`config.mk`:
```
export PLATFORM = ihp-sg13g2
export DESIGN_NAME = bpu_update_scheduler
export DESIGN_NICKNAME = d
export VERILOG_FILES = /design/src/rtl/bpu_update_scheduler.sv
export SDC_FILE = /design/constraint.sdc
export NUM_CORES = 1
export LEC_CHECK = 0
export ABC_AREA = 1
export BUFFER_PORTS_ARGS = -buffer_cell sg13g2_buf_2
export CORE_ASPECT_RATIO = 0.7
export CORE_UTILIZATION = 58
export DETAILED_ROUTE_END_ITERATION = 16
export PLACE_DENSITY = 0.84
export REMOVE_ABC_BUFFERS = 1
export SYNTH_ARGS = -nofsm -noshare
export SYNTH_HDL_FRONTEND = slang
export SYNTH_SLANG_ARGS = --single-unit
```
`constraint.sdc`:
```
create_clock -name clock -period 3.1 [get_ports clock]
set_input_delay 0.155 -clock clock [delete_from_list [all_inputs] [get_ports clock]]
set_output_delay 0.155 -clock clock [all_outputs]
set_load 0.02 [all_outputs]
```
`src/rtl/bpu_update_scheduler.sv`:
```
// Table-port sequencer for the direction predictor: clear sweep after reset/clear,
// small update FIFO, lookup-vs-update arbitration with starvation guard, and statistics.
module bpu_update_scheduler #(
    parameter int PC_WIDTH     = 64,
    parameter int HASH_WIDTH   = 8,
    parameter int FIFO_DEPTH   = 4,
    parameter int STARVE_LIMIT = 8
) (
    input  logic                  clock,
    input  logic                  reset,
    input  logic                  upd_valid,
    output logic                  upd_ready,
    input  logic [PC_WIDTH-1:0]   upd_pc,
    input  logic                  upd_taken,
    input  logic [1:0]            upd_jumptype,
    input  logic                  upd_mispred,
    input  logic                  lk_req,
    output logic                  lk_gnt,
    input  logic                  clear_req,
    output logic                  init_busy,
    output logic                  tbl_clr,
    output logic [HASH_WIDTH-1:0] tbl_clr_idx,
    output logic                  tbl_upd,
    output logic [PC_WIDTH-1:0]   tbl_upd_pc,
    output logic                  tbl_upd_taken,
    output logic [31:0]           stat_branches,
    output logic [31:0]           stat_mispred
);

    localparam int PTR_W = (FIFO_DEPTH > 1) ? $clog2(FIFO_DEPTH) : 1;
    localparam int CNT_W = $clog2(FIFO_DEPTH + 1);
    localparam int STV_W = $clog2(STARVE_LIMIT + 1);
    localparam logic [CNT_W-1:0] FULL_COUNT = CNT_W'(FIFO_DEPTH);
    localparam logic [STV_W-1:0] STARVE_MAX = STV_W'(STARVE_LIMIT);

    typedef enum logic {
        ST_INIT,
        ST_RUN
    } state_t;

    state_t                state, state_next;
    logic [HASH_WIDTH-1:0] idx, idx_next;
    logic [CNT_W-1:0]      count, count_next;
    logic [PTR_W-1:0]      rd_ptr, wr_ptr;
    logic [STV_W-1:0]      starve, starve_next;
    logic [31:0]           branches, mispreds;
    logic                  run;
    logic                  push;
    logic                  pop;

    logic [PC_WIDTH-1:0]   fifo_pc    [FIFO_DEPTH];
    logic                  fifo_taken [FIFO_DEPTH];

    // NOTE: every signal gets a default first so no path through this block infers a latch.
    always_comb begin
        run           = 1'b0;
        init_busy     = 1'b0;
        tbl_clr       = 1'b0;
        tbl_clr_idx   = '0;
        upd_ready     = 1'b0;
        tbl_upd       = 1'b0;
        lk_gnt        = 1'b0;
        tbl_upd_pc    = '0;
        tbl_upd_taken = 1'b0;
        stat_branches = '0;
        stat_mispred  = '0;
        push          = 1'b0;
        pop           = 1'b0;
        state_next    = state;
        idx_next      = idx;
        count_next    = count;
        starve_next   = '0;

        if (!reset) begin
            run           = (state == ST_RUN);
            init_busy     = (state == ST_INIT);
            tbl_clr       = init_busy;
            tbl_clr_idx   = idx;
            upd_ready     = run && (count < FULL_COUNT) && !clear_req;
            // Head wins when lookups are idle, the queue is full, or it has waited too long.
            tbl_upd       = run && (count != '0) &&
                            (!lk_req || (count == FULL_COUNT) || (starve == STARVE_MAX));
            lk_gnt        = run && lk_req && !tbl_upd;
            tbl_upd_pc    = fifo_pc[rd_ptr];
            tbl_upd_taken = fifo_taken[rd_ptr];
            stat_branches = branches;
            stat_mispred  = mispreds;
            push          = upd_valid && upd_ready && (upd_jumptype != 2'd0);
            pop           = tbl_upd;
        end

        if (clear_req) begin
            state_next = ST_INIT;
            idx_next   = '0;
            count_next = '0;
        end else begin
            if (state == ST_INIT) begin
                idx_next = idx + HASH_WIDTH'(1);
                if (&idx) begin
                    state_next = ST_RUN;
                end
            end
            case ({push, pop})
                2'b10:   count_next = count + CNT_W'(1);
                2'b01:   count_next = count - CNT_W'(1);
                default: count_next = count;
            endcase
            if ((count != '0) && lk_gnt) begin
                starve_next = starve + STV_W'(1);
            end
        end
    end

    // NOTE: sequential state uses non-blocking assignments so all registers update together.
    always_ff @(posedge clock) begin
        if (reset) begin
            state    <= ST_INIT;
            idx      <= '0;
            count    <= '0;
            rd_ptr   <= '0;
            wr_ptr   <= '0;
            starve   <= '0;
            branches <= '0;
            mispreds <= '0;
        end else begin
            state  <= state_next;
            idx    <= idx_next;
            count  <= count_next;
            starve <= starve_next;
            if (clear_req) begin
                rd_ptr <= '0;
                wr_ptr <= '0;
            end else begin
                if (push) begin
                    wr_ptr <= wr_ptr + PTR_W'(1);
                end
                if (pop) begin
                    rd_ptr <= rd_ptr + PTR_W'(1);
                end
            end
            if (push) begin
                if (branches != '1) begin
                    branches <= branches + 32'd1;
                end
                if (upd_mispred && (mispreds != '1)) begin
                    mispreds <= mispreds + 32'd1;
                end
            end
        end
    end

    // NOTE: queue storage has no reset; count and pointers alone decide which entries are live.
    always_ff @(posedge clock) begin
        if (push) begin
            fifo_pc[wr_ptr]    <= upd_pc;
            fifo_taken[wr_ptr] <= upd_taken;
        end
    end

endmodule

```
-- After elaboration in Yosys (flattened, before gate mapping)
Memories as Yosys holds them, arrays and structs flattened. A register that Yosys moved wholly into a read port is not among the register bits.
Index checks and enable logic that the tools add are counted.
- magnitude comparators: 1
- eq/ne operators: 6
- add/subtract/negate cells: 8
- reduce and logical (&&, ||, !) cells: 23
- bitwise logic cells: 2
- muxes and demuxes: 19
- operators by type and width (operator ; count):
    adder 32 x 1 -> 32 bit, second input constant ; 2
    2-to-1 mux 32 bit ; 2
    2-to-1 mux 64 bit ; 1
    != test 32 bit, second input constant ; 2
    logical AND 1 bit ; 10
    2-to-1 mux 1 bit ; 10
    adder 8 x 1 -> 8 bit, second input constant ; 1
    2-to-1 mux 2 bit ; 4
    2-to-1 mux 8 bit ; 1
    AND reduction 8 bit ; 1
    one-hot mux 3 bit (2 select lines) ; 1
    adder 2 x 1 -> 2 bit, second input constant ; 2
    adder 4 x 1 -> 4 bit, second input constant ; 1
    equality test 4 bit, second input constant ; 1
    AND reduction 2 bit ; 2
    nonzero test 2 bit ; 2
    adder 3 x 1 -> 3 bit, second input constant ; 1
    equality test 3 bit, second input constant ; 1
    logical NOT 1 bit ; 3
    < comparator 3 bit, second input constant ; 1
    nonzero test 3 bit ; 1
    OR reduction 3 bit ; 1
    subtractor 3 x 1 -> 3 bit, second input constant ; 1
    equality test 2 x 1 -> 1 bit, second input constant ; 1
    4 further kinds ; 6
- RAM bits: 260
- bits of input ports: 73
- output and inout bits: 142
- logic and storage cells: 69
- memories kept: 2
- flip-flop bits (word level): 84
- memory list (name ; words ; width ; read ports ; clocked after memory_dff ; wr ports ; line ; source):
    fifo_pc ; 4 ; 64 ; 1 ; 1 ; 1 ; 51 ; logic [PC_WIDTH-1:0] fifo_pc [FIFO_DEPTH];
    fifo_taken ; 4 ; 1 ; 1 ; 1 ; 1 ; 52 ; logic fifo_taken [FIFO_DEPTH];

-- Longest topological paths before layout
Gate-level depths: netlist (run 1).
- word-level depth: 10
- depth in mapped cells: 21
- depth with buffers taken out: 17

-- Worst setup path before layout (run 1)
Ideal clock, no wire load.
- path kind: reg-to-reg
- start point: reg branches[0]
- end point: reg branches[2]
- arrival: 2329 ps
- buffers on the path: 8
- data required time: 2981 ps
- stages on the path, launching flop included: 22
- clock period less this slack: 2448 ps
- setup time: 119 ps
- slack: 652 ps
- cell sequence: dfrbpq_1 buf_8 nand3_1 buf_4 nor3_2 nand4_1 buf_4 nor3_2 nand4_1 buf_4 nor3_2 nand4_1 buf_4 nor3_2 nand4_1 nor3_2 buf_8 a21oi_2 buf_8 buf_16 nor2_1 nor2_2
- word-level cells in the longest chain between the ends: 2
- elaborated cells between the ends (all ways): 3
- classes of those cells: add/sub: 1; eq/ne: 1; reduce/logical: 1
- ends and longest elaborated chain (item ; line ; source):
    start, declared ; 46 ; logic [31:0] branches, mispreds;
    start signal, assigned ; 143 ; branches <= branches + 32'd1;
    branches (longest 2 deep; another with adder 32 x 1 -> 32 bit) ; n/a ;
Several ways; the timed one is not identified.
A chain may end at the register's enable or synchronous reset.

-- Worst setup path after layout (run 1)
- start point: reg mispreds[1]
- end point: reg mispreds[1]
- word-level cells in the longest chain between the ends: 3
- elaborated cells between the ends (all ways): 4
- classes of those cells: add/sub: 1; eq/ne: 1; reduce/logical: 2
- ends and longest elaborated chain (item ; line ; source):
    start, declared ; 46 ;
    start signal, assigned ; 146 ; mispreds <= mispreds + 32'd1;
    branches (longest 3 deep; another with adder 32 x 1 -> 32 bit) ; n/a ;
Several ways; the timed one is not identified.

==> metrics.md, run 1 <==
| Metric | Value |
|---|---|
| Antenna diode count | 0 |
| Initial Util | 0.588 |
| Classification of the worst setup path | reg -> reg |
| Core Area | 53600 µm² |
| WHS Endpoint | fifo_pc[0][27] |
| Synth warn | 1 |
| Sequential element share of the synthesized area | 0.538 |
| Share of final-layout standard cells stronger than drive strength 1 | 0.117 |
| Via Count | 15400 |
| Final worst path period share | 0.929 |
| Clock sink count | 346 |
| Number of cell rows | 51 |
| Final critical delay including setup and external delays | 2.88 ns |
| Die Span Y | 230 µm |
| Final Routed Wirelength | 63500 µm |
| Starting DRT DRC Count | 850 |
| FF/Latch Area | 17000 µm² |
| Most used standard cells in the synthesized netlist | sg13g2_dfrbpq_1, sg13g2_nand2_1, sg13g2_o21ai_1, sg13g2_inv_1, sg13g2_a21oi_1 |
| Biggest area consumer among synthesized cells | sg13g2_dfrbpq_1 |
| Worst Hold Path Cells | 3 |
| Fraction of the mapped netlist area in compound gates | 0.155 |
| Topmost layer with routed signal wires | Metal4 |
| Per-cell routed wire length | 22.6 µm |
| PD cells | 264 nW/µm² |
| Total overflow reported by the global router | 0 |
| Clock edge transition at the registers on the reported setup and hold paths | 0.02 ns |
| Library cells used by synthesis | 31 |
| Number of vias per cell after detailed routing | 5.50 |
| Setup-violating endpoint count in the final report | 0 |
| Worst reg-to-reg setup slack | 0.22 ns |
| Multi-input gate area in the final layout | 11900 µm² |
| Path depth of the worst reg2reg path | 17 |
| Required time of the critical path | 3.25 ns |
| CTS tree | built |
| Max-fanout violation count | 0 |
| Multiplexer share of the synthesized area | 0 |
| # Taps | 0 |
| Post-synthesis share of cell area spent on and, or, nand and nor gates | 0.213 |
| Synthesized flop and latch total | 346 |
| Count of filler cells inserted in the layout | 2408 |
| Layout Skew | 0.00417 ns |
| HP Start | upd_pc[27] |
| Worst skew pair latency | 0.27 ns |
| Metal3 WL | 28000 µm |
| Synth top area share | 0.538 |
| Die ar. | 72200 µm² |
| Maximum fanout along the worst path | 8 |
| Arrival time of the worst setup path | 3.03 ns |
| Run status | completed |
| First-pass GRT wire length | 99900 µm |
| Synth Area per Inst | 14.9 µm² |
| DRC violation count after routing | 0 |
| Pin count of the biggest net entering global routing | 9 |
| VDD IR-drop max | 14000 µV |
| Count of input and output buffers | 214 |
| Endpoint of the worst register-to-register path | mispreds[1] |
| Critical Path Sink Type | register |
| H-tree levels | 3 |
| Via count of the first global-routing pass | 15700 |
| Final Non-Filler Cells | 2806 |
| Width of the chip | 314 µm |
| Area overhead of the layout relative to synthesis | 23.7% |
| Transition time of the tightest slew-check pin | 0.485 ns |
| I/O pin cnt | 215 |
| Biggest area contributors in the synthesized netlist | sg13g2_dfrbpq_1, sg13g2_o21ai_1, sg13g2_nand2_1 |
| First-pass iteration count of the detailed router | 4 |
| Synth Cell Area | 31500 µm² |
| Worst Hold Class | in -> reg |
| WL Metal2 | 33500 µm |
| Sort of element at the start of the critical path | register |
| Initial antenna violation count | 0 |
| Final estimated routing congestion in global placement | 0.530 |
| Relative max-transition margin | 0.807 |
| Maximum clock insertion buffer count | 3 |
| Count of pins over their slew limit | 0 |
| Global-route usage over all layers | 0.113 |
| Library cell with the highest instance count after synthesis | sg13g2_dfrbpq_1 |
| Final TNS setup | 0 ns |
| Final Net Count | 2876 |
| Post-Syn Instances | 2111 |
| Hold violation total from the final report | 0 |
| Metal4 routed wirelength | 2030 µm |
| Highest attainable clock frequency | 347 MHz |
| Number of buffers inserted by hold repair at cts | 0 |
| Clock Root Buffer | sg13g2_buf_16 |
| Main combinational cell family by area after synthesis | simple AND/OR/NAND/NOR gates |
| Fraction of synthesized cell area in xor and xnor cells | 0.0111 |
| Post-DP HPWL | 48800 µm |
| Leading register cell type out of synthesis | sg13g2_dfrbpq_1 |
| Final antenna-violating net count | 0 |
| Cell count after placement | 2728 |
| Number of max-capacitance violations reported | 0 |
| Clock buffers created by TritonCTS | 53 |
| Static leakage | 1.15 µW |
| Worst Hold Slack | 0.120 ns |
| Startpoint of the worst register-to-register path | mispreds[1] |
-- through the flow --
| step | util | worst slack (ns) | total power (µW) | instance area, µm² |
|---|---|---|---|---|
| finish | 0.728 | 0.219 | 10300 | 39000 |
| global route | 0.728 | -0.0377 | 10500 | 39000 |
| CTS | 0.725 | 0.0321 | 10300 | 38800 |
| detailed placement | 0.676 | 0.0298 | 6290 | 36200 |
| global placement | 0.676 | 0.187 | 6280 | 36200 |
| floorplan | - | -1.37 | 6200 | 32700 |
-- state kept, by name (all words and copies together), names as in the netlist, 3 cells and up, named ones only --
name	count
idx	8
count	3
fifo_pc	256
branches	32
fifo_taken	4
mispreds	32
starve	4
-- kinds of logic (layout without fill, tap and decap cells) --
kind of cell	after synthesis	count (layout)
AOI/OAI and AO/OA	530	530
xor gates and xnor gates	24	24
buffers and inverters	390	740
DFF	346	346
other	1	346
and+or+nand+nor	820	820
-- worst max-delay path by stage --
stage	startpoint	to	slack, ns	cells past startpoint
2_1_floorplan	reset	fifo_pc[0][0]	-1.37	7
6_report	mispreds[1]	mispreds[1]	0.22	17
3_3_place_gp	branches[0]	branches[24]	0.19	15
4_1_cts	branches[0]	branches[23]	0.03	15
5_1_grt	branches[0]	branches[23]	-0.04	16
3_5_place_dp	branches[0]	branches[23]	0.03	15
-- placed cells by master (no fill, tap or decap), drive strengths merged --
| master | count |
|---|---|
| a21o | 5 |
| nand3b | 1 |
| nor4 | 1 |
| inv | 233 |
| o21ai | 336 |
| nand2 | 349 |
| nor2b | 19 |
| dfrbpq | 346 |
| and2 | 3 |
| a21oi | 188 |
| a221oi | 1 |
| buf | 507 |
| nor2 | 156 |
| tiehi | 346 |
| xnor2 | 23 |
| nand2b | 133 |
| and4 | 1 |
| nand4 | 11 |
| or2 | 1 |
| nand3 | 108 |
| nor3 | 37 |
| xor2 | 1 |
-- routing by layer --
layer | track usage | up-vias
Metal5 | 0 | -
Metal4 | 0.000662 | 0
Metal3 | 0.183 | 386
Metal2 | 0.276 | 6951
Metal1 | - | 8091
-- what timing repair did --
item | in CTS | in global routing
hold endpoints to repair | 0 | 0
setup endpoints to repair | 0 | 57
setup buffers | 0 | 20
gates resized for setup | 0 | 2
-- power breakdown --
group          total (µW)  internal (µW)  switching [µW]
clock network        4050           2720            1330
registers            6070           6060            3.56
logic                 182           44.5             137
-- critical path, cell delays in order (launching register included) --
cell,delay [ns]
sg13g2_dfrbpq_1,0.21
sg13g2_nand2_1,0.14
sg13g2_nor3_2,0.17
sg13g2_nand4_1,0.26
sg13g2_nor3_2,0.13
sg13g2_nand4_1,0.14
sg13g2_buf_2,0.12
sg13g2_nor3_2,0.15
sg13g2_nand4_1,0.14
sg13g2_nor3_1,0.21
sg13g2_nand4_1,0.17
sg13g2_nor3_1,0.15
sg13g2_nand3_1,0.21
sg13g2_buf_1,0.15
sg13g2_buf_1,0.16
sg13g2_and2_1,0.12
sg13g2_nor2_1,0.08
sg13g2_nor2_1,0.06
-- cell type report --
class,instances,share of cell area
tie,346,0.0644
sequential,346,0.435
clock buffer,58,0.0675
timing repair buffer,449,0.0949
multi-input combinational,1374,0.306
inverter,233,0.0326
(Power assumes the default switching activity.)
==> run 2: changes to the inputs <==
--- a/config.mk
+++ b/config.mk
@@ -8,9 +8,9 @@
 export ABC_AREA = 1
 export BUFFER_PORTS_ARGS = -buffer_cell sg13g2_buf_2
 export CORE_ASPECT_RATIO = 0.7
-export CORE_UTILIZATION = 58
+export CORE_UTILIZATION = 34
 export DETAILED_ROUTE_END_ITERATION = 16
-export PLACE_DENSITY = 0.84
+export PLACE_DENSITY = 0.54
 export REMOVE_ABC_BUFFERS = 1
 export SYNTH_ARGS = -nofsm -noshare
 export SYNTH_HDL_FRONTEND = slang
==> run 2 against run 1 <==
  * Design area decreased by 0.34%
  * Combinational power about the same
  * Clock skew increased by 0.0027 ns
  * Fmax increased by 5.0%
  * Via count decreased by 4.3%
  * Sequential share of layout area increased by 0.15 points
  * Wire length increased by 2.3%
  * Register-to-register slack improved by 0.14 ns
  * Critical endpoint is now mispreds[11]
==> metrics.md, run 2 (synthesis gave the netlist of run 1 again) <==
| Metric | Value |
|---|---|
| Worst reg-to-reg setup slack | 0.36 ns (+0.14 ns) |
| Count of input and output buffers | 214 (unchanged) |
| Max-fanout violation count | 0 (unchanged) |
| Arrival time of the worst setup path | 2.90 ns (-0.13 ns) |
| Hold violation total from the final report | 0 (unchanged) |
| Via count of the first global-routing pass | 15400 (-2.2%) |
| Static leakage | 3.48 µW (+200%) |
| Number of max-capacitance violations reported | 0 (unchanged) |
| Cell count after placement | 2725 (-0.11%) |
| I/O pin cnt | 215 (unchanged) |
| Share of final-layout standard cells stronger than drive strength 1 | 0.116 (-0.000803) |
| Sort of element at the start of the critical path | register |
| Endpoint of the worst register-to-register path | mispreds[11] |
| # Taps | 0 (unchanged) |
| Number of vias per cell after detailed routing | 5.29 (-3.8%) |
| Area overhead of the layout relative to synthesis | 23.3% |
| Final TNS setup | 0 ns (unchanged) |
| Initial Util | 0.343 (-0.246) |
| Metal3 WL | 28900 µm (+3.3%) |
| Core Area | 92000 µm² (+72%) |
| Post-DP HPWL | 50600 µm (+3.7%) |
| Transition time of the tightest slew-check pin | 0.361 ns (-0.124 ns) |
| Cell area after layout | 38900 µm² (-0.34%) |
| Number of flip-flops under the largest register name | 256 (unchanged) |
| Layout Skew | 0.00684 ns (+0.00266 ns) |
| Required time of the critical path | 3.25 ns (about the same) |
| First-pass GRT wire length | 101000 µm (+1.2%) |
| Worst Hold Path Cells | 3 (unchanged) |
| Clock sink count | 346 (unchanged) |
| Final Routed Wirelength | 65000 µm (+2.3%) |
| Post-Place Setup Slack | 0.117 ns (+0.0868 ns) |
| Largest stage delay on the critical path | 0.23 ns (-0.03 ns) |
| Final Non-Filler Cells | 2791 (-0.53%) |
| CP cell instances | nand2_1, nor3_2, nand4_1, nor3_2, nand4_1, buf_2, nor3_2, nand4_1, nor3_2, nand4_1, nor3_1, nand3_1, nand2_1, buf_1, buf_1, nor2_1, a21oi_1 |
| Count of pins over their slew limit | 0 (unchanged) |
| Final Net Count | 2861 (-0.52%) |
| Pin count of the biggest net entering global routing | 9 (unchanged) |
| Width of the chip | 399 µm (+27%) |
| Final critical-path setup slack | 0.356 ns (+0.137 ns) |
| Worst Hold Slack | 0.112 ns (-0.00835 ns) |
| Metal4 routed wirelength | 712 µm (-65%) |
| Relative max-transition margin | 0.856 (+0.0494) |
| Final worst path period share | 0.885 (-0.0443) |
| FF/Latch Area | 17000 µm² (unchanged) |
| Number of cell rows | 67 (+31%) |
| Classification of the worst setup path | reg -> reg |
| Biggest registers after layout | fifo_pc (256), branches (32), mispreds (32) |
| Initial antenna violation count | 0 (unchanged) |
| Worst skew pair latency | 0.28 ns (about the same) |
| Final estimated routing congestion in global placement | 0.469 (-11%) |
| Clock edge transition at the registers on the reported setup and hold paths | 0.03 ns (about the same) |
| CTS tree | built |
| Die ar. | 116000 µm² (+60%) |
| Clock Root Buffer | sg13g2_buf_16 |
| Instance area at placement | 36200 µm² (-0.14%) |
| Maximum clock insertion buffer count | 3 (unchanged) |
| RSZ-0062 raised after global routing | false |
| Die Span Y | 290 µm (+26%) |
| Final critical delay including setup and external delays | 2.74 ns (-0.137 ns) |
| Via Count | 14800 (-4.3%) |
| Worst Hold Class | in -> reg |
| Multi-input gate area in the final layout | 11900 µm² (about the same) |
| Critical Path Sink Type | register |
| Maximum fanout along the worst path | 8 (unchanged) |
| Count of filler cells inserted in the layout | 5805 (+140%) |
| Setup-violating endpoint count in the final report | 0 (unchanged) |
| Largest register by flop count | fifo_pc |
| Global-route usage over all layers | 0.0723 (-0.0402) |
| Leading cell types in the layout, fill and taps excluded | sg13g2_dfrbpq_1, sg13g2_tiehi, sg13g2_nand2_1, sg13g2_o21ai_1, sg13g2_inv_1 |
| DRC violation count after routing | 0 (unchanged) |
| VDD IR-drop max | 8050 µV (-43%) |
| Final antenna-violating net count | 0 (unchanged) |
| WHS Endpoint | fifo_pc[2][26] |
| First-pass iteration count of the detailed router | 5 (+1) |
| Path depth of the worst reg2reg path | 17 (unchanged) |
| Per-cell routed wire length | 23.3 µm (+2.9%) |
| Starting DRT DRC Count | 597 (-30%) |
| Run status | completed |
| PD cells | 267 nW/µm² (+1.1%) |
| Highest attainable clock frequency | 364 MHz (+5.0%) |
| Startpoint of the worst register-to-register path | mispreds[1] |
| Clock buffers created by TritonCTS | 53 (unchanged) |
| H-tree levels | 3 (unchanged) |
| Total overflow reported by the global router | 0 (unchanged) |
| Crit path max-delay cell type | sg13g2_nand4_1 |
| Antenna diode count | 0 (unchanged) |
| WL Metal2 | 35300 µm (+5.5%) |
| HP Start | upd_pc[26] |
## run 2: cell types whose count changed in the layout (fill, tap and decap cells not counted)
| cell | before | now |
|---|---|---|
| sg13g2_nor3_2 | 9 | 10 |
| sg13g2_buf_1 | 221 | 210 |
| sg13g2_nand2_1 | 344 | 345 |
| sg13g2_nand2_2 | 5 | 4 |
| sg13g2_nor3_1 | 28 | 27 |
| sg13g2_buf_4 | 5 | 1 |
## run 2: stage by stage
| step | power [µW] | util |
|---|---|---|
| 4_1_cts | 10400 | 0.421 |
| 5_1_grt | 10600 | 0.422 |
| 2_1_floorplan | 6200 | - |
| 3_3_place_gp | 6290 | 0.393 |
| 6_report | 10400 | 0.422 |
| 3_5_place_dp | 6290 | 0.393 |
## run 2: area by class of cell
cell class                 count  area share
timing repair buffer         434      0.0916
tie                          346      0.0646
clock buffer                  58      0.0677
sequential                   346       0.436
multi-input combinational   1374       0.307
inverter                     233      0.0327
## run 2: what timing repair did
item,in CTS,in global routing
setup buffers,0,8
hold buffers,0,0
setup endpoints to repair,0,49
resized for setup,0,2
endpoints found under the hold margin,0,0
## run 2: worst max-delay path by stage
| stage | start | to | slack (ns) | depth (start not counted) |
|---|---|---|---|---|
| 3_5_place_dp | branches[0] | branches[17] | 0.12 | 15 |
| 4_1_cts | branches[0] | branches[17] | 0.1 | 15 |
| 2_1_floorplan | reset | fifo_pc[0][0] | -1.37 | 7 |
| 5_1_grt | mispreds[1] | mispreds[11] | 0.05 | 17 |
| 6_report | mispreds[1] | mispreds[11] | 0.36 | 17 |
| 3_3_place_gp | branches[0] | branches[6] | 0.22 | 15 |
## run 2: layer usage
layer   global-route usage  share of wire  vias up
Metal1                   -              -     8064
Metal2               0.170           0.54     6577
Metal3               0.123           0.45      118
Metal4            0.000182          0.011        3
Metal5                   0        0.00017        -
## run 2: critical path, delay by kind of cell (launching register included)
kind	cells	cell delay, ns
and+or+nand+nor	13	1.90
buffers and inverters	3	0.42
DFF	1	0.21
AOI/OAI and AO/OA	1	0.08
## run 2: where the power goes
part | total (µW) | switching [µW] | internal [µW]
clock | 4120 | 1400 | 2720
combinational | 181 | 136 | 44.8
sequential | 6060 | 3.18 | 6060
total | 10400 | 1540 | 8820
